## src/rtl/uart_avmm_bridge_pkg.sv

```systemverilog
// Shared types and constants for the UART byte-stream to Avalon-MM bridge.
// Includes the byte-wide CRC8 step used by both the receive check and the response generator.
package uart_avmm_pkg;

   typedef enum logic [3:0] {
      S_IDLE,
      S_CMD,
      S_ADDR,
      S_DATA,
      S_CRC,
      S_BUS,
      S_RSP_HDR,
      S_RSP_STAT,
      S_RSP_DATA,
      S_RSP_CRC
   } state_e;

   localparam logic [7:0] CMD_WRITE  = 8'h01;
   localparam logic [7:0] CMD_READ   = 8'h02;
   localparam logic [7:0] ST_OK      = 8'h00;
   localparam logic [7:0] ST_CRC     = 8'h01;
   localparam logic [7:0] ST_TIMEOUT = 8'h02;
   localparam logic [7:0] CRC8_POLY  = 8'h07;

   // MSB-first, no reflection, no final xor.
   function automatic logic [7:0] crc8_byte(input logic [7:0] crc, input logic [7:0] data);
      logic [7:0] c;
      c = crc ^ data;
      for (int i = 0; i < 8; i++) begin
         c = c[7] ? ({c[6:0], 1'b0} ^ CRC8_POLY) : {c[6:0], 1'b0};
      end
      return c;
   endfunction

endpackage

```

## src/rtl/uart_avmm_bridge_if.sv

```systemverilog
// Byte-stream in/out plus Avalon-MM master signals of the bridge.
// The master modport is the bridge side; slave is the UART/interconnect side.
interface uart_avmm_bridge_if #(
   parameter int ADDR_W = 32,
   parameter int DATA_W = 32
);
   logic [7:0]        avsi_data;
   logic              avsi_valid;
   logic              avsi_ready;
   logic [7:0]        avso_data;
   logic              avso_valid;
   logic              avso_ready;
   logic [ADDR_W-1:0] avmm_address;
   logic              avmm_write;
   logic              avmm_read;
   logic [DATA_W-1:0] avmm_writedata;
   logic [DATA_W-1:0] avmm_readdata;
   logic              avmm_waitrequest;

   modport master (
      input  avsi_data, avsi_valid, avso_ready, avmm_readdata, avmm_waitrequest,
      output avsi_ready, avso_data, avso_valid, avmm_address, avmm_write, avmm_read,
             avmm_writedata
   );

   modport slave (
      output avsi_data, avsi_valid, avso_ready, avmm_readdata, avmm_waitrequest,
      input  avsi_ready, avso_data, avso_valid, avmm_address, avmm_write, avmm_read,
             avmm_writedata
   );
endinterface

```

## src/rtl/uart_avmm_bridge_crc8.sv

```systemverilog
// Byte-wide CRC8 accumulator; clr restarts from zero and may coincide with en
// so the first byte of a new sequence is folded in the same cycle.
module uart_crc8
   import uart_avmm_pkg::*;
(
   input  logic       clk,
   input  logic       reset_n,
   input  logic       clr,
   input  logic       en,
   input  logic [7:0] din,
   output logic [7:0] crc
);
   logic [7:0] crc_q, crc_d, base;

   always_comb begin
      base  = clr ? 8'h00 : crc_q;
      crc_d = en ? crc8_byte(base, din) : base;
   end

   always_ff @(posedge clk or negedge reset_n) begin
      if (!reset_n) crc_q <= 8'h00;
      else          crc_q <= crc_d;
   end

   assign crc = crc_q;
endmodule

```

## src/rtl/uart_avmm_bridge.sv

```systemverilog
// UART byte-stream to Avalon-MM master bridge: parses SYNC/CMD/ADDR/DATA/CRC frames,
// runs one bus access per good frame and returns a CRC-protected status response.
module uart_avmm_bridge
   import uart_avmm_pkg::*;
#(
   parameter int         ADDR_W       = 32,
   parameter int         DATA_W       = 32,
   parameter int         BYTE_TIMEOUT = 50_000_000,
   parameter int         BUS_TIMEOUT  = 50_000_000,
   parameter logic [7:0] SYNC_BYTE    = 8'hFF,
   parameter logic [7:0] RSP_BYTE     = 8'hFE
) (
   input logic                clk,
   input logic                reset_n,
   uart_avmm_bridge_if.master bus
);
   localparam int ADDR_B = ADDR_W / 8;
   localparam int DATA_B = DATA_W / 8;
   localparam int MAX_B  = (ADDR_B > DATA_B) ? ADDR_B : DATA_B;
   localparam int CNT_W  = (MAX_B > 1) ? $clog2(MAX_B) : 1;
   localparam int BYT_W  = $clog2(BYTE_TIMEOUT + 1);
   localparam int BUS_W  = $clog2(BUS_TIMEOUT + 1);
   localparam int TMR_W  = (BYT_W > BUS_W) ? BYT_W : BUS_W;

   localparam logic [CNT_W-1:0] ADDR_LAST = CNT_W'(ADDR_B - 1);
   localparam logic [CNT_W-1:0] DATA_LAST = CNT_W'(DATA_B - 1);
   localparam logic [TMR_W-1:0] BYTE_LAST = TMR_W'(BYTE_TIMEOUT - 1);
   localparam logic [TMR_W-1:0] BUS_LAST  = TMR_W'(BUS_TIMEOUT - 1);

   state_e            state_q, state_d;
   logic [CNT_W-1:0]  cnt_q, cnt_d;
   logic [TMR_W-1:0]  tmr_q, tmr_d;
   logic              is_read_q, is_read_d;
   logic [7:0]        status_q, status_d;
   logic [ADDR_W-1:0] addr_q, addr_d;
   logic [DATA_W-1:0] wdata_q, wdata_d;
   logic [DATA_W-1:0] rdata_q, rdata_d;
   logic              wr_q, wr_d;
   logic              rd_q, rd_d;
   logic              si_ready_q, si_ready_d;
   logic              so_valid_q, so_valid_d;
   logic [7:0]        so_data_q, so_data_d;

   logic       in_acc, out_xfer, in_frame;
   logic       rx_clr, rx_en, tx_clr, tx_en;
   logic [7:0] rx_crc, tx_crc, rd_byte_next;

   assign in_acc   = bus.avsi_valid & si_ready_q;
   assign out_xfer = so_valid_q & bus.avso_ready;
   assign in_frame = (state_q == S_CMD) || (state_q == S_ADDR) ||
                     (state_q == S_DATA) || (state_q == S_CRC);

   uart_crc8 u_rx_crc (
      .clk(clk), .reset_n(reset_n), .clr(rx_clr), .en(rx_en),
      .din(bus.avsi_data), .crc(rx_crc)
   );

   // Fed with each status/data byte as it is loaded into the output register,
   // so the running value is complete by the time that byte is taken.
   uart_crc8 u_tx_crc (
      .clk(clk), .reset_n(reset_n), .clr(tx_clr), .en(tx_en),
      .din(so_data_d), .crc(tx_crc)
   );

   always_comb begin
      rd_byte_next = 8'h00;
      for (int i = 1; i < DATA_B; i++) begin
         if (cnt_q == CNT_W'(i - 1)) rd_byte_next = rdata_q[8*i +: 8];
      end
   end

   always_comb begin
      state_d    = state_q;
      cnt_d      = cnt_q;
      tmr_d      = tmr_q;
      is_read_d  = is_read_q;
      status_d   = status_q;
      addr_d     = addr_q;
      wdata_d    = wdata_q;
      rdata_d    = rdata_q;
      wr_d       = wr_q;
      rd_d       = rd_q;
      so_valid_d = so_valid_q;
      so_data_d  = so_data_q;
      rx_clr     = 1'b0;
      rx_en      = 1'b0;
      tx_clr     = 1'b0;
      tx_en      = 1'b0;

      if (in_frame) tmr_d = in_acc ? '0 : tmr_q + 1'b1;

      case (state_q)
         S_IDLE: begin
            if (in_acc && bus.avsi_data == SYNC_BYTE) begin
               state_d = S_CMD;
               rx_clr  = 1'b1;
               tmr_d   = '0;
            end
         end
         S_CMD: begin
            if (in_acc) begin
               rx_en = 1'b1;
               cnt_d = '0;
               if (bus.avsi_data == CMD_WRITE || bus.avsi_data == CMD_READ) begin
                  state_d   = S_ADDR;
                  is_read_d = (bus.avsi_data == CMD_READ);
               end else begin
                  state_d = S_IDLE;
               end
            end
         end
         S_ADDR: begin
            if (in_acc) begin
               rx_en = 1'b1;
               cnt_d = cnt_q + 1'b1;
               for (int i = 0; i < ADDR_B; i++) begin
                  if (cnt_q == CNT_W'(i)) addr_d[8*i +: 8] = bus.avsi_data;
               end
               if (cnt_q == ADDR_LAST) begin
                  cnt_d   = '0;
                  state_d = is_read_q ? S_CRC : S_DATA;
               end
            end
         end
         S_DATA: begin
            if (in_acc) begin
               rx_en = 1'b1;
               cnt_d = cnt_q + 1'b1;
               for (int i = 0; i < DATA_B; i++) begin
                  if (cnt_q == CNT_W'(i)) wdata_d[8*i +: 8] = bus.avsi_data;
               end
               if (cnt_q == DATA_LAST) begin
                  cnt_d   = '0;
                  state_d = S_CRC;
               end
            end
         end
         S_CRC: begin
            if (in_acc) begin
               if (bus.avsi_data == rx_crc) begin
                  state_d = S_BUS;
                  wr_d    = !is_read_q;
                  rd_d    = is_read_q;
                  tmr_d   = '0;
               end else begin
                  state_d    = S_RSP_HDR;
                  status_d   = ST_CRC;
                  so_valid_d = 1'b1;
                  so_data_d  = RSP_BYTE;
               end
            end
         end
         S_BUS: begin
            // A completing access beats a timeout that lands on the same cycle.
            if (!bus.avmm_waitrequest) begin
               if (is_read_q) rdata_d = bus.avmm_readdata;
               wr_d       = 1'b0;
               rd_d       = 1'b0;
               status_d   = ST_OK;
               state_d    = S_RSP_HDR;
               so_valid_d = 1'b1;
               so_data_d  = RSP_BYTE;
            end else if (tmr_q == BUS_LAST) begin
               wr_d       = 1'b0;
               rd_d       = 1'b0;
               status_d   = ST_TIMEOUT;
               state_d    = S_RSP_HDR;
               so_valid_d = 1'b1;
               so_data_d  = RSP_BYTE;
            end else begin
               tmr_d = tmr_q + 1'b1;
            end
         end
         S_RSP_HDR: begin
            if (out_xfer) begin
               state_d   = S_RSP_STAT;
               so_data_d = status_q;
               tx_clr    = 1'b1;
               tx_en     = 1'b1;
            end
         end
         S_RSP_STAT: begin
            if (out_xfer) begin
               if (is_read_q && status_q == ST_OK) begin
                  state_d   = S_RSP_DATA;
                  cnt_d     = '0;
                  so_data_d = rdata_q[7:0];
                  tx_en     = 1'b1;
               end else begin
                  state_d   = S_RSP_CRC;
                  so_data_d = tx_crc;
               end
            end
         end
         S_RSP_DATA: begin
            if (out_xfer) begin
               if (cnt_q == DATA_LAST) begin
                  state_d   = S_RSP_CRC;
                  so_data_d = tx_crc;
               end else begin
                  cnt_d     = cnt_q + 1'b1;
                  so_data_d = rd_byte_next;
                  tx_en     = 1'b1;
               end
            end
         end
         S_RSP_CRC: begin
            if (out_xfer) begin
               state_d    = S_IDLE;
               so_valid_d = 1'b0;
            end
         end
         default: state_d = S_IDLE;
      endcase

      // Silent abandon of a stalled frame; any partial address/data stays latched.
      if (in_frame && !in_acc && tmr_q == BYTE_LAST) state_d = S_IDLE;

      si_ready_d = (state_d == S_IDLE) || (state_d == S_CMD) || (state_d == S_ADDR) ||
                   (state_d == S_DATA) || (state_d == S_CRC);
   end

   always_ff @(posedge clk or negedge reset_n) begin
      if (!reset_n) begin
         state_q    <= S_IDLE;
         cnt_q      <= '0;
         tmr_q      <= '0;
         is_read_q  <= 1'b0;
         status_q   <= 8'h00;
         addr_q     <= '0;
         wdata_q    <= '0;
         rdata_q    <= '0;
         wr_q       <= 1'b0;
         rd_q       <= 1'b0;
         si_ready_q <= 1'b1;
         so_valid_q <= 1'b0;
         so_data_q  <= 8'h00;
      end else begin
         state_q    <= state_d;
         cnt_q      <= cnt_d;
         tmr_q      <= tmr_d;
         is_read_q  <= is_read_d;
         status_q   <= status_d;
         addr_q     <= addr_d;
         wdata_q    <= wdata_d;
         rdata_q    <= rdata_d;
         wr_q       <= wr_d;
         rd_q       <= rd_d;
         si_ready_q <= si_ready_d;
         so_valid_q <= so_valid_d;
         so_data_q  <= so_data_d;
      end
   end

   assign bus.avsi_ready     = si_ready_q;
   assign bus.avso_valid     = so_valid_q;
   assign bus.avso_data      = so_data_q;
   assign bus.avmm_address   = addr_q;
   assign bus.avmm_writedata = wdata_q;
   assign bus.avmm_write     = wr_q;
   assign bus.avmm_read      = rd_q;
endmodule

```

## src/flat_wrapper.sv

```systemverilog
// flat-port wrapper written by rule: the top's interface ports become plain ports
module uart_avmm_bridge_flat import uart_avmm_pkg::*;
#(
   parameter int         ADDR_W       = 32,
   parameter int         DATA_W       = 32,
   parameter int         BYTE_TIMEOUT = 50_000_000,
   parameter int         BUS_TIMEOUT  = 50_000_000,
   parameter logic [7:0] SYNC_BYTE    = 8'hFF,
   parameter logic [7:0] RSP_BYTE     = 8'hFE
)
  (clk, reset_n, bus_avsi_data, bus_avsi_valid, bus_avso_ready, bus_avmm_readdata, bus_avmm_waitrequest, bus_avsi_ready, bus_avso_data, bus_avso_valid, bus_avmm_address, bus_avmm_write, bus_avmm_read, bus_avmm_writedata);
  uart_avmm_bridge_if #(.ADDR_W(ADDR_W), .DATA_W(DATA_W)) bus_i ();
  input logic clk;
  input logic reset_n;
  input wire logic [$bits(bus_i.avsi_data)-1:0] bus_avsi_data;
  input wire logic [$bits(bus_i.avsi_valid)-1:0] bus_avsi_valid;
  input wire logic [$bits(bus_i.avso_ready)-1:0] bus_avso_ready;
  input wire logic [$bits(bus_i.avmm_readdata)-1:0] bus_avmm_readdata;
  input wire logic [$bits(bus_i.avmm_waitrequest)-1:0] bus_avmm_waitrequest;
  output wire logic [$bits(bus_i.avsi_ready)-1:0] bus_avsi_ready;
  output wire logic [$bits(bus_i.avso_data)-1:0] bus_avso_data;
  output wire logic [$bits(bus_i.avso_valid)-1:0] bus_avso_valid;
  output wire logic [$bits(bus_i.avmm_address)-1:0] bus_avmm_address;
  output wire logic [$bits(bus_i.avmm_write)-1:0] bus_avmm_write;
  output wire logic [$bits(bus_i.avmm_read)-1:0] bus_avmm_read;
  output wire logic [$bits(bus_i.avmm_writedata)-1:0] bus_avmm_writedata;
  assign bus_i.avsi_data = bus_avsi_data;
  assign bus_i.avsi_valid = bus_avsi_valid;
  assign bus_i.avso_ready = bus_avso_ready;
  assign bus_i.avmm_readdata = bus_avmm_readdata;
  assign bus_i.avmm_waitrequest = bus_avmm_waitrequest;
  assign bus_avsi_ready = bus_i.avsi_ready;
  assign bus_avso_data = bus_i.avso_data;
  assign bus_avso_valid = bus_i.avso_valid;
  assign bus_avmm_address = bus_i.avmm_address;
  assign bus_avmm_write = bus_i.avmm_write;
  assign bus_avmm_read = bus_i.avmm_read;
  assign bus_avmm_writedata = bus_i.avmm_writedata;
  uart_avmm_bridge #(.ADDR_W(ADDR_W), .DATA_W(DATA_W), .BYTE_TIMEOUT(BYTE_TIMEOUT), .BUS_TIMEOUT(BUS_TIMEOUT), .SYNC_BYTE(SYNC_BYTE), .RSP_BYTE(RSP_BYTE)) u_core (.clk(clk), .reset_n(reset_n), .bus(bus_i));
endmodule
```

## config.mk

```make
export PLATFORM = ihp-sg13g2
export DESIGN_NAME = uart_avmm_bridge_flat
export DESIGN_NICKNAME = d
export VERILOG_FILES = /design/src/rtl/uart_avmm_bridge_pkg.sv /design/src/rtl/uart_avmm_bridge_if.sv /design/src/rtl/uart_avmm_bridge_crc8.sv /design/src/rtl/uart_avmm_bridge.sv /design/src/flat_wrapper.sv
export SDC_FILE = /design/constraint.sdc
export NUM_CORES = 1
export LEC_CHECK = 0
export ABC_AREA = 1
export BUFFER_PORTS_ARGS = -buffer_cell sg13g2_buf_2
export CAP_MARGIN = 0
export CORE_ASPECT_RATIO = 0.5
export CORE_UTILIZATION = 57
export CTS_CLUSTER_SIZE = 8
export DETAILED_ROUTE_END_ITERATION = 6
export PLACE_DENSITY = 0.82
export SLEW_MARGIN = 30
export SYNTH_ARGS = -nofsm -noshare
export SYNTH_HDL_FRONTEND = slang
export SYNTH_SLANG_ARGS = --single-unit
```

## constraint.sdc

```tcl
create_clock -name clk -period 2.7 [get_ports clk]
set_input_delay 0.135 -clock clk [delete_from_list [all_inputs] [get_ports clk]]
set_output_delay 0.135 -clock clk [all_outputs]
set_load 0.03 [all_outputs]
```

# [After elaboration in Yosys (flattened, before gate mapping)]
# Cells that the tools add are included.
[word_totals] reg_bits=165 out_inout_bits=76 input_bits=45
[op_classes] bitwise_logic=21 n_reduce_logical=37 n_mux=99 addsub=2 n_eq_ne=32
[ops] operator="$mux 26" count=7
[ops] operator="$mux 8" count=20
[ops] operator="$pmux 26 s3" count=1
[ops] operator="$mux 4" count=15
[ops] operator="$mux 3" count=17
[ops] operator="$not 3->3" count=16
[ops] operator="$pmux 4 s10" count=1
[ops] operator="$pmux 8 s5" count=1
[ops] operator="$reduce_and 3->1" count=10
[ops] operator="$add 26x1->26 const B" count=1
[ops] operator="$eq 26x26->1 const B" count=1
[ops] operator="$mux 1" count=22
[ops] operator="$eq 4x3->1 const B" count=5
[ops] operator="$mux 2" count=9
[ops] operator="$eq 4x2->1 const B" count=4
[ops] operator="$pmux 8 s2" count=1
[ops] operator="$xor 8x8->8" count=2
[ops] operator="$ne 2x1->1 const B" count=7
[ops] operator="$eq 4x1->1 const B" count=2
[ops] operator="$eq 4x4->1 const B" count=2
[ops] operator="$eq 8x1->1 const B" count=1
[ops] operator="$eq 8x2->1 const B" count=1
[ops] operator="$eq 8x8->1" count=1
[ops] operator="$eq 8x8->1 const B" count=1
[ops] operator="24 further kinds" count=43

# [Longest topological paths before layout]
[logic_depth] ltp_word=25 depth_mapped=22 ltp_nobuf=21

# [Cells and area by module]
# From an unflattened synthesis, not the netlist that was laid out.
[hier_totals] hier_cells=944 hier_area_um2=14826.8
[modules_own_cells] module="uart_avmm_bridge" cells_per_inst=764 instances=1 area_per_inst_um2=12384.6
[modules_own_cells] module="uart_crc8" cells_per_inst=90 instances=2 area_per_inst_um2=1221.1

# [Least setup slack after synthesis]
# OpenSTA, ideal clock, no wires.
[synth_path] kind="register to register" from="register u_core.tmr_q[0]" to="register u_core.tmr_q[25]" t_arrival_ps=1782 stages_incl_launch_ff=14 path_buffers=1 setup_time_ps=118 t_required_ps=2582 slack_ps=800 path_cell_list="dfrbpq_1 > nand3_1 > nor3_2 > nand4_1 > nor3_2 > nand4_1 > buf_4 > nor3_2 > nand4_1 > nor3_2 > nand3_1 > nand2b_1 > nand3_1 > nand2_1"
[synth_via] elab_chain_cells=6 word_cells_on_any_way=10 cone_classes="add/sub: 1; eq/ne: 1; mux: 8"
[synth_lines] item="start: declaration" line_no="uart_avmm_bridge.sv:32" source="logic [TMR_W-1:0] tmr_q, tmr_d;"
[synth_lines] item="start signal: assignment" line_no="uart_avmm_bridge.sv:241" source="tmr_q <= tmr_d;"
[synth_lines] item="$add 26x1->26" line_no="uart_avmm_bridge.sv:90, uart_avmm_bridge.sv:171"
[synth_lines] item="$mux 26 (2 in series)" line_no="uart_avmm_bridge.sv:90" source="if (in_frame) tmr_d = in_acc ? '0 : tmr_q + 1'b1;"
[synth_lines] item="$mux 26, on equally long branches" line_no="uart_avmm_bridge.sv:163, uart_avmm_bridge.sv:140"
[synth_lines] item="$mux 26, on equally long branches" line_no="uart_avmm_bridge.sv:155, uart_avmm_bridge.sv:139"
[synth_lines] item="$pmux 26 s3 *" line_no="uart_avmm_bridge.sv:92" source="case (state_q)"
[synth_lines] item="net u_core.tmr_d[25]" line_no="uart_avmm_bridge.sv:32"
# Mark *: on every way through the listed nets, which the timed path passes. The rest lies on a longest branch.
# A chain may end at the register's enable or synchronous reset.

# [Final worst setup path]
[layout_path] from="register u_core.state_q[1]" to="register u_core.u_tx_crc.crc_q[2], in the netlist u_core.u_tx_crc.crc[2]"
[layout_via] word_cells_on_any_way=20 cone_classes="eq/ne: 5; mux: 10; bitwise: 5"
[layout_rtl] item="start: declaration" line_no="uart_avmm_bridge.sv:30" source="state_e state_q, state_d;"
[layout_rtl] item="start signal: assignment" line_no="uart_avmm_bridge.sv:239" source="state_q <= state_d;"
[layout_rtl] item="$eq 4x4->1 / $eq 4x3->1 (equally long branches)" line_no="uart_avmm_bridge.sv:92"
[layout_rtl] item="$pmux 8 s5 *" line_no="uart_avmm_bridge.sv:92"
[layout_rtl] item="net u_core.so_data_d[7]" line_no="uart_avmm_bridge.sv:42" source="logic [7:0] so_data_q, so_data_d;"
[layout_rtl] item="$xor 8x8->8 *" line_no="uart_avmm_bridge_pkg.sv:28" source="c = crc ^ data;"
[layout_rtl] item="$mux 3 *" line_no="uart_avmm_bridge_pkg.sv:30" source="c = c[7] ? ({c[6:0], 1'b0} ^ CRC8_POLY) : {c[6:0], 1'b0};"
[layout_rtl] item="$mux 3 / $not 3->3 (equally long branches)"
[layout_rtl] item="$not 3->3 (no source line) / $mux 3 (equally long branches)"
[layout_rtl] item="$mux 3 *" line_no="uart_avmm_bridge_pkg.sv:30"
[layout_rtl] item="$mux 8 *" line_no="uart_avmm_bridge_crc8.sv:17" source="crc_d = en ? crc8_byte(base, din) : base;"
[layout_rtl] item="end signal: assignment" line_no="uart_avmm_bridge_crc8.sv:22" source="else crc_q <= crc_d;"
[layout_rtl] item="end: declaration" line_no="uart_avmm_bridge_crc8.sv:13" source="logic [7:0] crc_q, crc_d, base;"
# Marks and branches as above.

==> results.py <==
metrics = {
    "sta": {
        "fmax_mhz": 424.3,
        "setup_viol": 0,
        "layout_min_cycle_time_ns": 2.357,
        "relSlewSlack_pct": 78.31,
        "period_share_pct": 87.30,
        "skew_ns": 0.01183,
        "rsz0062_at_grt": "no",
        "tightest_slew_ns": 0.5438,
        "hold_violations": 0,
        "whs_ns": 0.07338,
        "drv_fanout": 1,
        "tns_ns": 0,
        "final_max_slew_viol_count": 0,
        "setup_ws_ns": 0.3430,
    },
    "power_and_ir_drop": {
        "p_leak_nw": 563.3,
        "ir_worst_vdd_v": 0.01129,
        "finalPower_mw": 9.552,
        "power.density_mw_per_mm2": 536.5,
    },
    "global_routing": {
        "grt_use_total_pct": 11.09,
        "grt_pass1_wl_um": 50110,
        "overflow": 0,
        "grt_use_metal4_pct": 0.1977,
        "antenna_found_initial": 0,
        "grt_busiest_layer": "Metal2",
        "use_metal3_pct": 17.01,
        "grt_max_degree": 17,
        "grt_use_metal2_pct": 28.58,
        "grt_pass1_vias": 7266,
    },
    "clock_tree": {
        "clk_latency_ns": 0.37,
        "path_clk_slew_ns": 0.03,
        "cts.sinks": 159,
        "clockBufferDepth": 3,
        "cts_htree_levels": 5,
        "cts_resized": 0,
        "numCtsBuffers": 49,
        "clockRootBuffer": "buf_8",
        "cts_tree": "done",
    },
    "drt": {
        "dr.pass1.iters": 4,
        "drt_wl_total_um": 31930,
        "viasPerCell": 6.355,
        "drtAntennaViolNets": 0,
        "drc": 0,
        "wl_per_cell_um": 27.65,
        "drt_iter0_drc": 494,
        "num_vias": 7340,
    },
    "min_path": {
        "hp-class": "input port to flop",
    },
    "logic_synthesis": {
        "synth_area_mm2": 0.01438,
        "synth_cells": 913,
        "yosys_warnings": 1,
        "synthDistinctLibCells": 27,
        "synthTopCellsByArea": "dfrbpq_1 (54%), nand2_1 (11%), o21ai_1 (6.5%), mux2_1 (4.0%), nand3_1 (3.5%)",
        "avgSynthCellArea_um2": 15.75,
        "netlist.area_leader.share_pct": 54.17,
        "yosysTopAreaCell": "dfrbpq_1",
        "ys_seq_area_share_pct": 54.17,
        "ys_ff_latch": 159,
        "syn-num-nets": 958,
    },
    "cells_and_area": {
        "fin_area_mm2": 0.01780,
        "layout.cells.non_filler": 1155,
        "final_nets": 1201,
        "utilization_pct": 72.45,
        "antennaDiodeCount": 0,
        "drive_gt1_share_pct": 15.41,
        "syn2layout_area_growth_pct": 23.81,
    },
    "setup_path": {
        "critPathRequiredTime_ns": 2.94,
        "cp_max_fo": 7,
        "arrival_ns": 2.60,
        "startpoint_type": "flop",
        "crit_type": "flop to flop",
        "end_kind": "flop",
    },
    "placed_design": {
        "place.gp.congestion": 0.5276,
        "port_buffers": 120,
        "dp_hpwl_um": 23240,
        "place_inst": 1068,
        "pre_cts_slack_ns": 0.3434,
        "place_area_mm2": 0.01571,
    },
    "floorplan": {
        "core_mm2": 0.02457,
        "dieArea_mm2": 0.03824,
        "taps": 0,
        "dieHeight_um": 147.3,
        "start_util_pct": 58.52,
        "rows": 29,
        "die_x_um": 259.6,
        "io_pins": 121,
    },
    "outcome": {
        "status": "complete, but fails checks",
        "failed_checks": "fanout limit",
    },
    "job": {
        "cap_violations": 0,
    },
}
-- final timing paths --
| kind | from | end | slack [ns] | cells after the start |
|---|---|---|---|---|
| worst max-delay path | u_core.state_q[1]$_DFF_PN0_ | u_core.u_tx_crc.crc[2]$_DFF_PN0_ | 0.34 | 19 |
| worst min-delay path | bus_avmm_waitrequest | u_core.tmr_q[7]$_DFF_PN0_ | 0.07 | 4 |
| worst max register to register | u_core.state_q[1]$_DFF_PN0_ | u_core.u_tx_crc.crc[2]$_DFF_PN0_ | 0.34 | 19 |
| worst min register to register | u_core.bus.avmm_address[14]$_DFFE_PN0P_ | u_core.bus.avmm_address[14]$_DFFE_PN0P_ | 0.28 | 2 |
| max in group asynchronous | reset_n | u_core.bus.avmm_read$_DFFE_PN0P_ | 1.80 | 5 |
| min in group asynchronous | reset_n | u_core.bus.avso_data[1]$_DFF_PN0_ | 0.14 | 2 |
-- cells by family (layout without fill, tap and decap cells) --
family,Yosys count,in the layout,share of synthesized area [%]
muxes,32,32,4.038
and+or+nand+nor,405,405,22.75
AOI/OAI and AO/OA,171,171,11.15
DFF,159,159,54.17
buffers and inverters,116,358,4.858
xor gates and xnor gates,30,30,3.029
-- per-layer routing --
metal   up-vias  wire length, um
Metal4        0             1618
Metal5        -                0
Metal1     3651                -
Metal3      295            13740
Metal2     3394            16580
-- placed cells by master (no fill, tap or decap), types with 4 or more instances in the layout --
| cell | instances |
|---|---|
| xor2_1 | 7 |
| nand2_1 | 211 |
| mux2_1 | 32 |
| o21ai_1 | 103 |
| nand3b_1 | 5 |
| nand3_1 | 55 |
| dlygate4sd3_1 | 34 |
| inv_1 | 85 |
| a21oi_1 | 45 |
| buf_2 | 122 |
| nor4_1 | 5 |
| nand4_1 | 15 |
| buf_1 | 67 |
| nor2b_1 | 13 |
| buf_8 | 33 |
| nor3_2 | 4 |
| a22oi_1 | 19 |
| buf_16 | 16 |
| nor2_1 | 61 |
| xnor2_1 | 23 |
| nor3_1 | 12 |
| nand2b_1 | 19 |
| dfrbpq_1 | 159 |
-- cell usage after synthesis --
library cell,n
o21ai_1,103
a221oi_1,2
nor3_1,12
nor2_2,2
and3_1,1
buf_1,29
nor2b_1,13
nand3b_1,5
nand2_1,211
a21oi_1,45
nor3_2,4
nand2b_1,19
buf_2,1
inv_2,1
buf_4,1
nand3_1,55
nand4_1,15
inv_1,84
nor4_1,5
a22oi_1,19
dfrbpq_1,159
xor2_1,7
a21o_1,2
mux2_1,32
and2_1,2
nor2_1,61
xnor2_1,23
-- timing repair --
action,in CTS,in global routing
endpoints found under the setup margin,0,3
hold buffers,34,0
setup buffers,0,3
endpoints found under the hold margin,33,0
-- worst max-delay path, stage by stage (launching register included) --
cell,delay [ns]
dfrbpq_1,0.22
nor2_1,0.11
nand3_1,0.09
buf_1,0.17
inv_1,0.16
nand2_1,0.07
nand2_1,0.15
a21oi_1,0.12
nor2_1,0.05
nor2_1,0.14
nand2_1,0.12
nand2_1,0.05
nand2_1,0.13
xnor2_1,0.16
nand2_1,0.10
nand2_1,0.08
nand2_1,0.09
nand2_1,0.08
nand3_1,0.08
nand3_1,0.05
-- area by class of cell --
cell class	count	area [um^2]
Sequential cell	159	7789
Multi-Input combinational cell	638	5891
Clock inverter	1	5.443
Clock buffer	49	1504
Timing Repair Buffer	223	2148
Inverter	85	464.5
Fill cell	1057	6770
-- registers in the layout, summed over array words and instances (netlist names), 2 cells and up --
signal	count
u_core.bus.avmm_address	32
u_core.bus.avmm_writedata	32
u_core.bus.avso_data	8
u_core.cnt_q	2
u_core.rdata_q	32
u_core.state_q	4
u_core.status_q	2
u_core.tmr_q	26
u_core.u_rx_crc.crc	8
u_core.u_tx_crc.crc	8
-- report_power, final --
group          internal [mW]  total [mW]  switching [mW]
clock network           1.76        2.57           0.810
registers               4.05        4.30           0.247
logic                  0.924        2.69            1.76
total                   6.73        9.55            2.82
(Power assumes the default switching activity.)
